[src/rtl/commit_select_if.sv]
// Bundle of the issue/completion/commit signals between the hazard stage,
// the execution lanes and the in-order commit buffer.
// Handshake semantics: every request (I_Req_Issue, I_Done_S, I_Done_V) is a
// single-cycle strobe with no ready/backpressure; the accompanying number is
// sampled on the same rising edge. O_Req_Commit is a one-cycle pulse whose
// O_Commit_No is valid only while the pulse is high.
interface commit_select_if #(
  parameter int DEPTH_BUFF = 16
);
  localparam int WIDTH_BUFF = $clog2(DEPTH_BUFF);

  logic                  I_Req_Issue;
  logic [WIDTH_BUFF-1:0] I_Issue_No;
  logic                  I_Done_S;
  logic [WIDTH_BUFF-1:0] I_Done_S_No;
  logic                  I_Done_V;
  logic [WIDTH_BUFF-1:0] I_Done_V_No;
  logic                  O_Req_Commit;
  logic [WIDTH_BUFF-1:0] O_Commit_No;
  logic                  O_Full;
  logic                  O_Empty;
  logic [WIDTH_BUFF:0]   O_Num;
  logic                  O_Err;

  // Issue/execution side: drives requests, observes commit status.
  modport master (
    output I_Req_Issue, I_Issue_No, I_Done_S, I_Done_S_No, I_Done_V, I_Done_V_No,
    input  O_Req_Commit, O_Commit_No, O_Full, O_Empty, O_Num, O_Err
  );

  // Commit buffer side.
  modport slave (
    input  I_Req_Issue, I_Issue_No, I_Done_S, I_Done_S_No, I_Done_V, I_Done_V_No,
    output O_Req_Commit, O_Commit_No, O_Full, O_Empty, O_Num, O_Err
  );
endinterface

[src/rtl/commit_select.sv]
// In-order commit buffer: tracks issued instruction numbers, absorbs
// out-of-order completions from the scalar and vector paths and retires at
// most one instruction per cycle in issue order, pulsing the retired number
// back to the hazard stage. All outputs are registered.
module commit_select #(
  parameter int DEPTH_BUFF = 16
) (
  input  logic             clock,
  input  logic             reset,
  commit_select_if.slave   bus
);
  localparam int WIDTH_BUFF = $clog2(DEPTH_BUFF);

  typedef enum logic [1:0] {
    ST_IDLE   = 2'd0,
    ST_ISSUED = 2'd1,
    ST_DONE   = 2'd2
  } entry_e;

  entry_e                entry_q [DEPTH_BUFF];
  entry_e                entry_d [DEPTH_BUFF];
  logic [WIDTH_BUFF-1:0] head_q, head_d;
  logic [WIDTH_BUFF-1:0] tail_q, tail_d;
  logic [WIDTH_BUFF:0]   count_q, count_d;
  logic                  commit_q, commit_d;
  logic [WIDTH_BUFF-1:0] commit_no_q, commit_no_d;
  logic                  full_q, full_d;
  logic                  empty_q, empty_d;
  logic                  err_q, err_d;

  logic issue_ok, issue_bad;
  logic s_ok, s_bad, v_ok, v_bad, dual_same;
  logic head_hit, commit_fire;

  // Per-entry state update, retirement decision and status next-state.
  always_comb begin
    entry_d     = entry_q;
    head_d      = head_q;
    tail_d      = tail_q;
    count_d     = count_q;
    commit_d    = 1'b0;
    commit_no_d = commit_no_q;

    // Full is judged on the registered (pre-edge) count, so a commit in the
    // same cycle never makes room for an issue.
    issue_ok  = bus.I_Req_Issue && !full_q && (bus.I_Issue_No == tail_q);
    issue_bad = bus.I_Req_Issue && !issue_ok;

    // Completions look at the registered state, so completing the number
    // being issued this cycle sees IDLE and is rejected.
    s_ok      = bus.I_Done_S && (entry_q[bus.I_Done_S_No] == ST_ISSUED);
    s_bad     = bus.I_Done_S && !s_ok;
    v_ok      = bus.I_Done_V && (entry_q[bus.I_Done_V_No] == ST_ISSUED);
    v_bad     = bus.I_Done_V && !v_ok;
    dual_same = bus.I_Done_S && bus.I_Done_V && (bus.I_Done_S_No == bus.I_Done_V_No);

    if (s_ok) entry_d[bus.I_Done_S_No] = ST_DONE;
    if (v_ok) entry_d[bus.I_Done_V_No] = ST_DONE;

    // Head retires if already DONE or completed this very cycle (bypass).
    head_hit    = (s_ok && (bus.I_Done_S_No == head_q)) ||
                  (v_ok && (bus.I_Done_V_No == head_q));
    commit_fire = (entry_q[head_q] == ST_DONE) || head_hit;

    if (commit_fire) begin
      entry_d[head_q] = ST_IDLE;
      head_d          = head_q + 1'b1;
      commit_d        = 1'b1;
      commit_no_d     = head_q;
    end

    // Tail can only alias the committing head when full, and then the issue
    // is rejected, so this write never collides with the retirement above.
    if (issue_ok) begin
      entry_d[tail_q] = ST_ISSUED;
      tail_d          = tail_q + 1'b1;
    end

    if (issue_ok && !commit_fire)      count_d = count_q + 1'b1;
    else if (!issue_ok && commit_fire) count_d = count_q - 1'b1;

    full_d  = (count_d == (WIDTH_BUFF+1)'(DEPTH_BUFF));
    empty_d = (count_d == '0);
    err_d   = err_q | issue_bad | s_bad | v_bad | dual_same;
  end

  // State and output registers; reset drops every tracked entry.
  always_ff @(posedge clock or negedge reset) begin
    if (!reset) begin
      for (int i = 0; i < DEPTH_BUFF; i++) entry_q[i] <= ST_IDLE;
      head_q      <= '0;
      tail_q      <= '0;
      count_q     <= '0;
      commit_q    <= 1'b0;
      commit_no_q <= '0;
      full_q      <= 1'b0;
      empty_q     <= 1'b1;
      err_q       <= 1'b0;
    end else begin
      entry_q     <= entry_d;
      head_q      <= head_d;
      tail_q      <= tail_d;
      count_q     <= count_d;
      commit_q    <= commit_d;
      commit_no_q <= commit_no_d;
      full_q      <= full_d;
      empty_q     <= empty_d;
      err_q       <= err_d;
    end
  end

  assign bus.O_Req_Commit = commit_q;
  assign bus.O_Commit_No  = commit_no_q;
  assign bus.O_Full       = full_q;
  assign bus.O_Empty      = empty_q;
  assign bus.O_Num        = count_q;
  assign bus.O_Err        = err_q;
endmodule

[src/flat_wrapper.sv]
// flat-port wrapper written by rule: the top's interface ports become plain ports
module commit_select_flat 
#(
  parameter int DEPTH_BUFF = 16
)
  (clock, reset, bus_I_Req_Issue, bus_I_Issue_No, bus_I_Done_S, bus_I_Done_S_No, bus_I_Done_V, bus_I_Done_V_No, bus_O_Req_Commit, bus_O_Commit_No, bus_O_Full, bus_O_Empty, bus_O_Num, bus_O_Err);
  commit_select_if #(.DEPTH_BUFF(DEPTH_BUFF)) bus_i ();
  input  logic clock;
  input  logic reset;
  input wire logic [$bits(bus_i.I_Req_Issue)-1:0] bus_I_Req_Issue;
  input wire logic [$bits(bus_i.I_Issue_No)-1:0] bus_I_Issue_No;
  input wire logic [$bits(bus_i.I_Done_S)-1:0] bus_I_Done_S;
  input wire logic [$bits(bus_i.I_Done_S_No)-1:0] bus_I_Done_S_No;
  input wire logic [$bits(bus_i.I_Done_V)-1:0] bus_I_Done_V;
  input wire logic [$bits(bus_i.I_Done_V_No)-1:0] bus_I_Done_V_No;
  output wire logic [$bits(bus_i.O_Req_Commit)-1:0] bus_O_Req_Commit;
  output wire logic [$bits(bus_i.O_Commit_No)-1:0] bus_O_Commit_No;
  output wire logic [$bits(bus_i.O_Full)-1:0] bus_O_Full;
  output wire logic [$bits(bus_i.O_Empty)-1:0] bus_O_Empty;
  output wire logic [$bits(bus_i.O_Num)-1:0] bus_O_Num;
  output wire logic [$bits(bus_i.O_Err)-1:0] bus_O_Err;
  assign bus_i.I_Req_Issue = bus_I_Req_Issue;
  assign bus_i.I_Issue_No = bus_I_Issue_No;
  assign bus_i.I_Done_S = bus_I_Done_S;
  assign bus_i.I_Done_S_No = bus_I_Done_S_No;
  assign bus_i.I_Done_V = bus_I_Done_V;
  assign bus_i.I_Done_V_No = bus_I_Done_V_No;
  assign bus_O_Req_Commit = bus_i.O_Req_Commit;
  assign bus_O_Commit_No = bus_i.O_Commit_No;
  assign bus_O_Full = bus_i.O_Full;
  assign bus_O_Empty = bus_i.O_Empty;
  assign bus_O_Num = bus_i.O_Num;
  assign bus_O_Err = bus_i.O_Err;
  commit_select #(.DEPTH_BUFF(DEPTH_BUFF)) u_core (.clock(clock), .reset(reset), .bus(bus_i));
endmodule
[config.mk]
export PLATFORM = asap7
export DESIGN_NAME = commit_select_flat
export DESIGN_NICKNAME = d
export VERILOG_FILES = /design/src/rtl/commit_select_if.sv /design/src/rtl/commit_select.sv /design/src/flat_wrapper.sv
export SDC_FILE = /design/constraint.sdc
export NUM_CORES = 1
export LEC_CHECK = 0
export BUFFER_PORTS_ARGS = -buffer_cell BUFx3_ASAP7_75t_R
export CAP_MARGIN = 20
export CORE_MARGIN = 1
export CORE_UTILIZATION = 55
export CORNER = BC
export DETAILED_ROUTE_END_ITERATION = 12
export GPL_ROUTABILITY_DRIVEN = 0
export GPL_TIMING_DRIVEN = 0
export PLACE_DENSITY_LB_ADDON = 0.2
export SETUP_SLACK_MARGIN = 10.0
export SYNTH_ARGS = -nofsm -noshare
export SYNTH_HDL_FRONTEND = slang
export SYNTH_SLANG_ARGS = --single-unit
[constraint.sdc]
# times in ps, capacitances in fF
create_clock -name clock -period 810 [get_ports clock]
set_input_delay 40.5 -clock clock [delete_from_list [all_inputs] [get_ports clock]]
set_output_delay 40.5 -clock clock [all_outputs]
set_load 10 [all_outputs]
==> results of run 1 <==
worst max-delay path: cells and delay by family, from the launching register on:
| kind | cells | cell delay [ps] |
|---|---|---|
| AOI/OAI and AO/OA | 5 | 108 |
| buffers and inverters | 3 | 80 |
| and+or+nand+nor | 3 | 67 |
| DFF | 1 | 65 |
cell usage after synthesis (all sizes together):
cell type,count
AND2,25
AND3,25
AND4,4
AND5,3
AO21,18
AO22,2
AO221,27
AO222,1
AO32,4
AOI21,7
AOI211,4
AOI22,2
AOI221,1
BUF,29
DFFASRHQN,53
INV,56
NAND2,62
NAND3,1
NOR2,5
OA21,31
OA211,38
OA22,1
OAI21,7
OR2,8
OR3,36
OR4,2
OR5,2
TIEHI,1
XNOR2,12
XOR2,8
state kept, by name, indices dropped and copies added (netlist names):
register                 flops
u_core.bus.O_Commit_No       4
u_core.bus.O_Empty           1
u_core.bus.O_Err             1
u_core.bus.O_Full            1
u_core.bus.O_Num             5
u_core.bus.O_Req_Commit      1
u_core.entry_q              32
u_core.head_q                4
u_core.tail_q                4
power by group:
group | switching (mW) | total, mW | internal, mW
Sequential | 0.0529 | 0.220 | 0.167
Combinational | 0.220 | 0.433 | 0.214
Clock | 0.0333 | 0.0530 | 0.0197
Total | 0.306 | 0.706 | 0.400
worst min path at each step:
| stage | start | end | slack (ps) | cells after the start |
|---|---|---|---|---|
| 6_report | reset | u_core.bus.O_Req_Commit | 4 | 1 |
| 5_1_grt | bus_I_Done_S | u_core.bus.O_Err | 7 | 2 |
| 4_1_cts | bus_I_Done_S | u_core.bus.O_Err | 8 | 2 |
| 3_5_place_dp | u_core.entry_q[2] | u_core.entry_q[2] | 41 | 1 |
| 3_3_place_gp | u_core.entry_q[6] | u_core.entry_q[6] | 41 | 1 |
| 2_1_floorplan | reset | u_core.bus.O_Empty | 15 | 0 |
per-stage QoR:
stage | cells | total power [mW] | worst slack [ps] | instance area [um2]
2_1_floorplan | 527 | 0.586 | 514 | 63.7
4_1_cts | 635 | 0.701 | 477 | 68.8
6_report | 635 | 0.706 | 471 | 68.8
3_5_place_dp | 627 | 0.649 | 484 | 68.0
5_1_grt | 635 | 0.724 | 469 | 68.8
3_3_place_gp | 627 | 0.646 | 485 | 68.0
layer usage:
| layer | global-route usage | vias to the layer above | share of wire |
|---|---|---|---|
| M2 | 0.270 | 2791 | 0.34 |
| M6 | 0 | 0 | 0 |
| M3 | 0.226 | 490 | 0.49 |
| M7 | 0 | - | 0 |
| M1 | - | 1795 | - |
| M4 | 0.0306 | 35 | 0.14 |
| M5 | 0.0232 | 2 | 0.024 |
logic make-up after synthesis:
family | after synthesis | synth area share
other | 1 | 0.000712
buffers and inverters | 85 | 0.0909
AOI/OAI and AO/OA | 143 | 0.277
and+or+nand+nor | 173 | 0.252
xor gates and xnor gates | 20 | 0.0524
DFF | 53 | 0.327
final cells by class:
class / count / area (um2)
flip-flops and latches: 53 / 20.1
plain buffers: 29 / 3.13
fillers: 582 / 39.2
repair buffers: 24 / 2.10
clock buffers: 7 / 0.671
well taps: 76 / 2.22
multi-input cells: 336 / 35.7
inverters: 56 / 2.45
tie cells: 53 / 2.32
clock inverters: 1 / 0.102
==> metrics, run 1 <==
Critical Path Fanout Max 10; Die Y-Extent between 10 and 15 um; GR Overflow Total 0; Die Footprint 158 um2; Yosys top cell area share 0.327; worst slew pin tran 131 ps; Reg2Reg Setup Slack ~470 ps; largest net degree at the start of global routing 54; Max stage delay on crit path 65 ps; Critical Path Source u_core.head_q[1]; M2 wire length 506 um; critical-path cell list INVx1, BUFx3, NAND2x1, OA211x2, AO21x1, AO21x1, AO221x1, BUFx6f, OR5x1, NAND3x1, OA211x2; std cell rows 38; total track usage 0.113; Fin Setup TNS 0 ps; Via density approximately 8.1; maximum clock frequency roughly 3000 MHz; Port Buffers 24; Yosys top cell by area DFFASRHQNx1; Final nets between 500 and 600; relative slew slack 0.592; Clk Latency, worst-skew pair 45 ps; CTS clock-pin slew for the worst setup and hold paths between 30 and 40 ps; root buf cell BUFx2; P_leak ~38 nW; average wire per standard cell approximately 2.4 um; status complete, no violations; Post-CTS Setup Bufs 0; WL final ~1500 um; minimum clock period between 300 and 400 ps; Longest Clk Path Bufs 2; M4 Wirelength approximately 220 um; Period Utilization, post-route 0.418; hold_buf cts 0; largest cells by area after synthesis DFFASRHQNx1 (33%), NAND2x1 (8.8%), OA211x2 (7.2%), AO221x1 (6.4%), OA21x2 (5.1%); hold_ws 3.57 ps; Core Box Area 108 um2; worst hold path type primary input to asynchronous set/reset pin; CTS tree done; Area Overhead vs Synth 12.0%; Clock Skew ~5.4 ps; Synth Instances about 480; drc violations 0; CTS Buf Count 5; H-tree levels 2; Arr. time, crit path about 370 ps; clk sinks 53; Synth Cell Area between 60 and 70 um2; leading cell type in the layout, fill and taps excluded NAND2x1; maximum vdd drop 3380 uV; share of post-route cells with drive strength above 1 0.333; Worst Path Required 841 ps; drt first-iter violations around 180; Worst setup SP type register; post-layout util 0.637; DP HPWL roughly 1100 um; post-CTS sizing 0; Crit. End Element register; RSZ-0062 raised after global routing no; maxcap violations 0; #FFs+latches synth between 50 and 60; endpoints failing setup 0; I/O pins 30; routed vias slightly above 5000; DR WL M3 735 um; Synthesis Warnings 1; sequential share of the synthesized area 0.327; ANT cells 0; DRT antenna net count 0; Pwr Density between 10000 and 15000 nW/um2; FF-to-FF End u_core.bus.O_Empty; WS Path Type register to register; Initial Util 0.569; first-pass GRT wire length ~2300 um; Hold Fails Final Rpt 0; Reg2Reg Depth 11; Syn Area/Cell 0.129 um2; Yosys cell types 38; vias in the first global route ~4500; 1st-pass router iterations 4; Final Max Slew Viols 0; slowest CP cell DFFASRHQNx1; Chip Width 12.6 um; most frequent cells in the layout NAND2x1 (62), INVx1 (56), DFFASRHQNx1 (53), TIEHIx1 (53), OA211x2 (38); Reg2Reg Launch Point u_core.head_q[1]; CP Capture Point u_core.bus.O_Empty
No activity file was read; power rests on OpenSTA's default activity.
==> inputs of run 2 (changes only) <==
==> constraint.sdc (replaced) <==
# times in ps, capacitances in fF
create_clock -name clock -period 280 [get_ports clock]
set_input_delay 14 -clock clock [delete_from_list [all_inputs] [get_ports clock]]
set_output_delay 14 -clock clock [all_outputs]
set_load 10 [all_outputs]
==> metrics, run 2 (synthesis gave the netlist of run 1 again) <==
root buf cell BUFx2; P_leak between 40 and 50 nW; worst slew pin tran just over 80 ps; vias in the first global route 4629; DP HPWL ~1100 um; Initial Util 0.569; drc violations 0; pre-CTS setup slack -31.5 ps; max reg flops 32; Final nets 619; Port Buffers 24; total track usage 0.118; clk sinks 53; slowest CP cell DFFASRHQNx1; Post-Place Cells roughly 630; Crit. End Element register; CTS Buf Count 5; Chip Width roughly 13 um; Largest Register u_core.entry_q; drt first-iter violations around 150; Die Y-Extent 12.6 um; post-layout util 0.685; hold_ws between 4 and 5 ps; Pwr Density a little over 30000 nW/um2; minimum clock period about 290 ps; I/O pins 30; Via density between 7 and 8; maximum clock frequency roughly 3400 MHz; critical-path cell list BUFx6f, BUFx6f, AND2x4, AO21x1, AND3x1, OA21x2, AO21x1, AO221x1, BUFx6f, OR5x1, AO21x2, OA211x2; WL final between 1500 and 2000 um; Arr. time, crit path 331 ps; DRT antenna net count 0; # fillers just over 600; average wire per standard cell about 2.3 um; WS Path Type register to register; Clock Skew around 5.8 ps; relative slew slack 0.740; register area about 20 um2; Setup WS post-layout -10.6 ps; maximum vdd drop 8640 uV; largest net degree at the start of global routing 30; area occupied by multi-input gates between 30 and 40 um2; status finished, violations left; share of post-route cells with drive strength above 1 0.400; leading cell type in the layout, fill and taps excluded NAND2x1; Max stage delay on crit path about 47 ps; Design Power about 2.3 mW; ANT cells 0; 1st-pass router iterations 5; Hold Fails Final Rpt 0; first-pass GRT wire length between 2000 and 2500 um; H-tree levels 2; Worst Path Required between 300 and 400 ps; Period Utilization, post-route 1.04; Finished Layout Cells a little under 700; Final Max Slew Viols 0; worst hold path type primary input to asynchronous set/reset pin; Clk Latency, worst-skew pair between 40 and 50 ps; Worst setup SP type register; GR Overflow Total 0; failing checks setup timing; RSZ-0062 raised after global routing yes; Area Overhead vs Synth 20.5%; endpoints failing setup 8; maxcap violations 0; Die Footprint 158 um2; std cell rows 38; Longest Clk Path Bufs 2; CTS clock-pin slew for the worst setup and hold paths ~34 ps; Critical Path Fanout Max 6; Crit path top cell by count BUFx6f; CTS tree done; routed vias ~5300; most frequent cells in the layout NAND2x1 (60), INVx1 (54), DFFASRHQNx1 (53), TIEHIx1 (53), BUFx3 (52); Core Box Area approximately 110 um2
[run 2: cell types whose count changed in the layout (fill, tap and decap cells not counted), moves of 3 or more]
| cell | previous run | this run |
|---|---|---|
| AND2x2 | 24 | 21 |
| AND2x4 | 1 | 4 |
| AND3x1 | 25 | 19 |
| AND3x4 | 0 | 4 |
| BUFx2 | 23 | 30 |
| BUFx3 | 27 | 52 |
| BUFx6f | 5 | 17 |
[run 2: final cells by class]
class / instances / share of cell area
Clock buffer: 7 / 0.00827
Timing Repair Buffer: 68 / 0.0849
Tap cell: 76 / 0.0299
Sequential cell: 53 / 0.271
Tie cell: 53 / 0.0313
Buffer: 29 / 0.0459
Clock inverter: 1 / 0.000985
Multi-Input combinational cell: 336 / 0.494
Inverter: 56 / 0.0337
[run 2: per-layer routing]
| metal | wire, um | global-route usage |
|---|---|---|
| M7 | 0 | 0 |
| M6 | 0 | 0 |
| M5 | 36 | 0.0232 |
| M4 | 267 | 0.0328 |
| M3 | 801 | 0.248 |
| M2 | 478 | 0.269 |
[run 2: repair_timing]
item | 4_1_cts | 5_1_grt
setup buffers | 24 | 10
setup endpoints to repair | 32 | 31
pin swaps | 9 | 17
endpoints found under the hold margin | 53 | 0
hold buffers | 8 | 0
gates cloned | 1 | 1
resized for setup | 12 | 20
[run 2: metrics by stage]
stage | instance area [um2] | setup TNS, ps
floorplan | 63.9 | -7.37
global route | 74.0 | -76.6
CTS | 72.2 | -22.3
finish | 74.0 | -40.4
global placement | 68.2 | -211
detailed placement | 68.2 | -206
[run 2: path summary, 6_finish.rpt]
path                            slack [ps]                   to  cells past startpoint               start
worst max-delay path                   -11   u_core.bus.O_Empty                     12    u_core.head_q[1]
worst min-delay path                     5  u_core.bus.O_Num[1]                      4               reset
worst max register to register         -11   u_core.bus.O_Empty                     12    u_core.head_q[1]
worst min register to register          52    u_core.entry_q[2]                      2   u_core.entry_q[2]
max in group asynchronous              206    u_core.entry_q[1]                      5               reset
min in group clock                       8    u_core.entry_q[6]                      3  bus_I_Done_V_No[2]
[run 2: where the power goes]
group / internal, mW / switching [mW]
clock: 0.0473 / 0.0916
combinational: 0.799 / 0.716
sequential: 0.483 / 0.134
total: 1.33 / 0.941
[run 2: worst max-delay path, delay by kind of cell (launching register included)]
kind | cells | cell delay (ps)
DFF | 1 | 47
and+or+nand+nor | 3 | 61
AOI/OAI and AO/OA | 6 | 130
buffers and inverters | 3 | 47
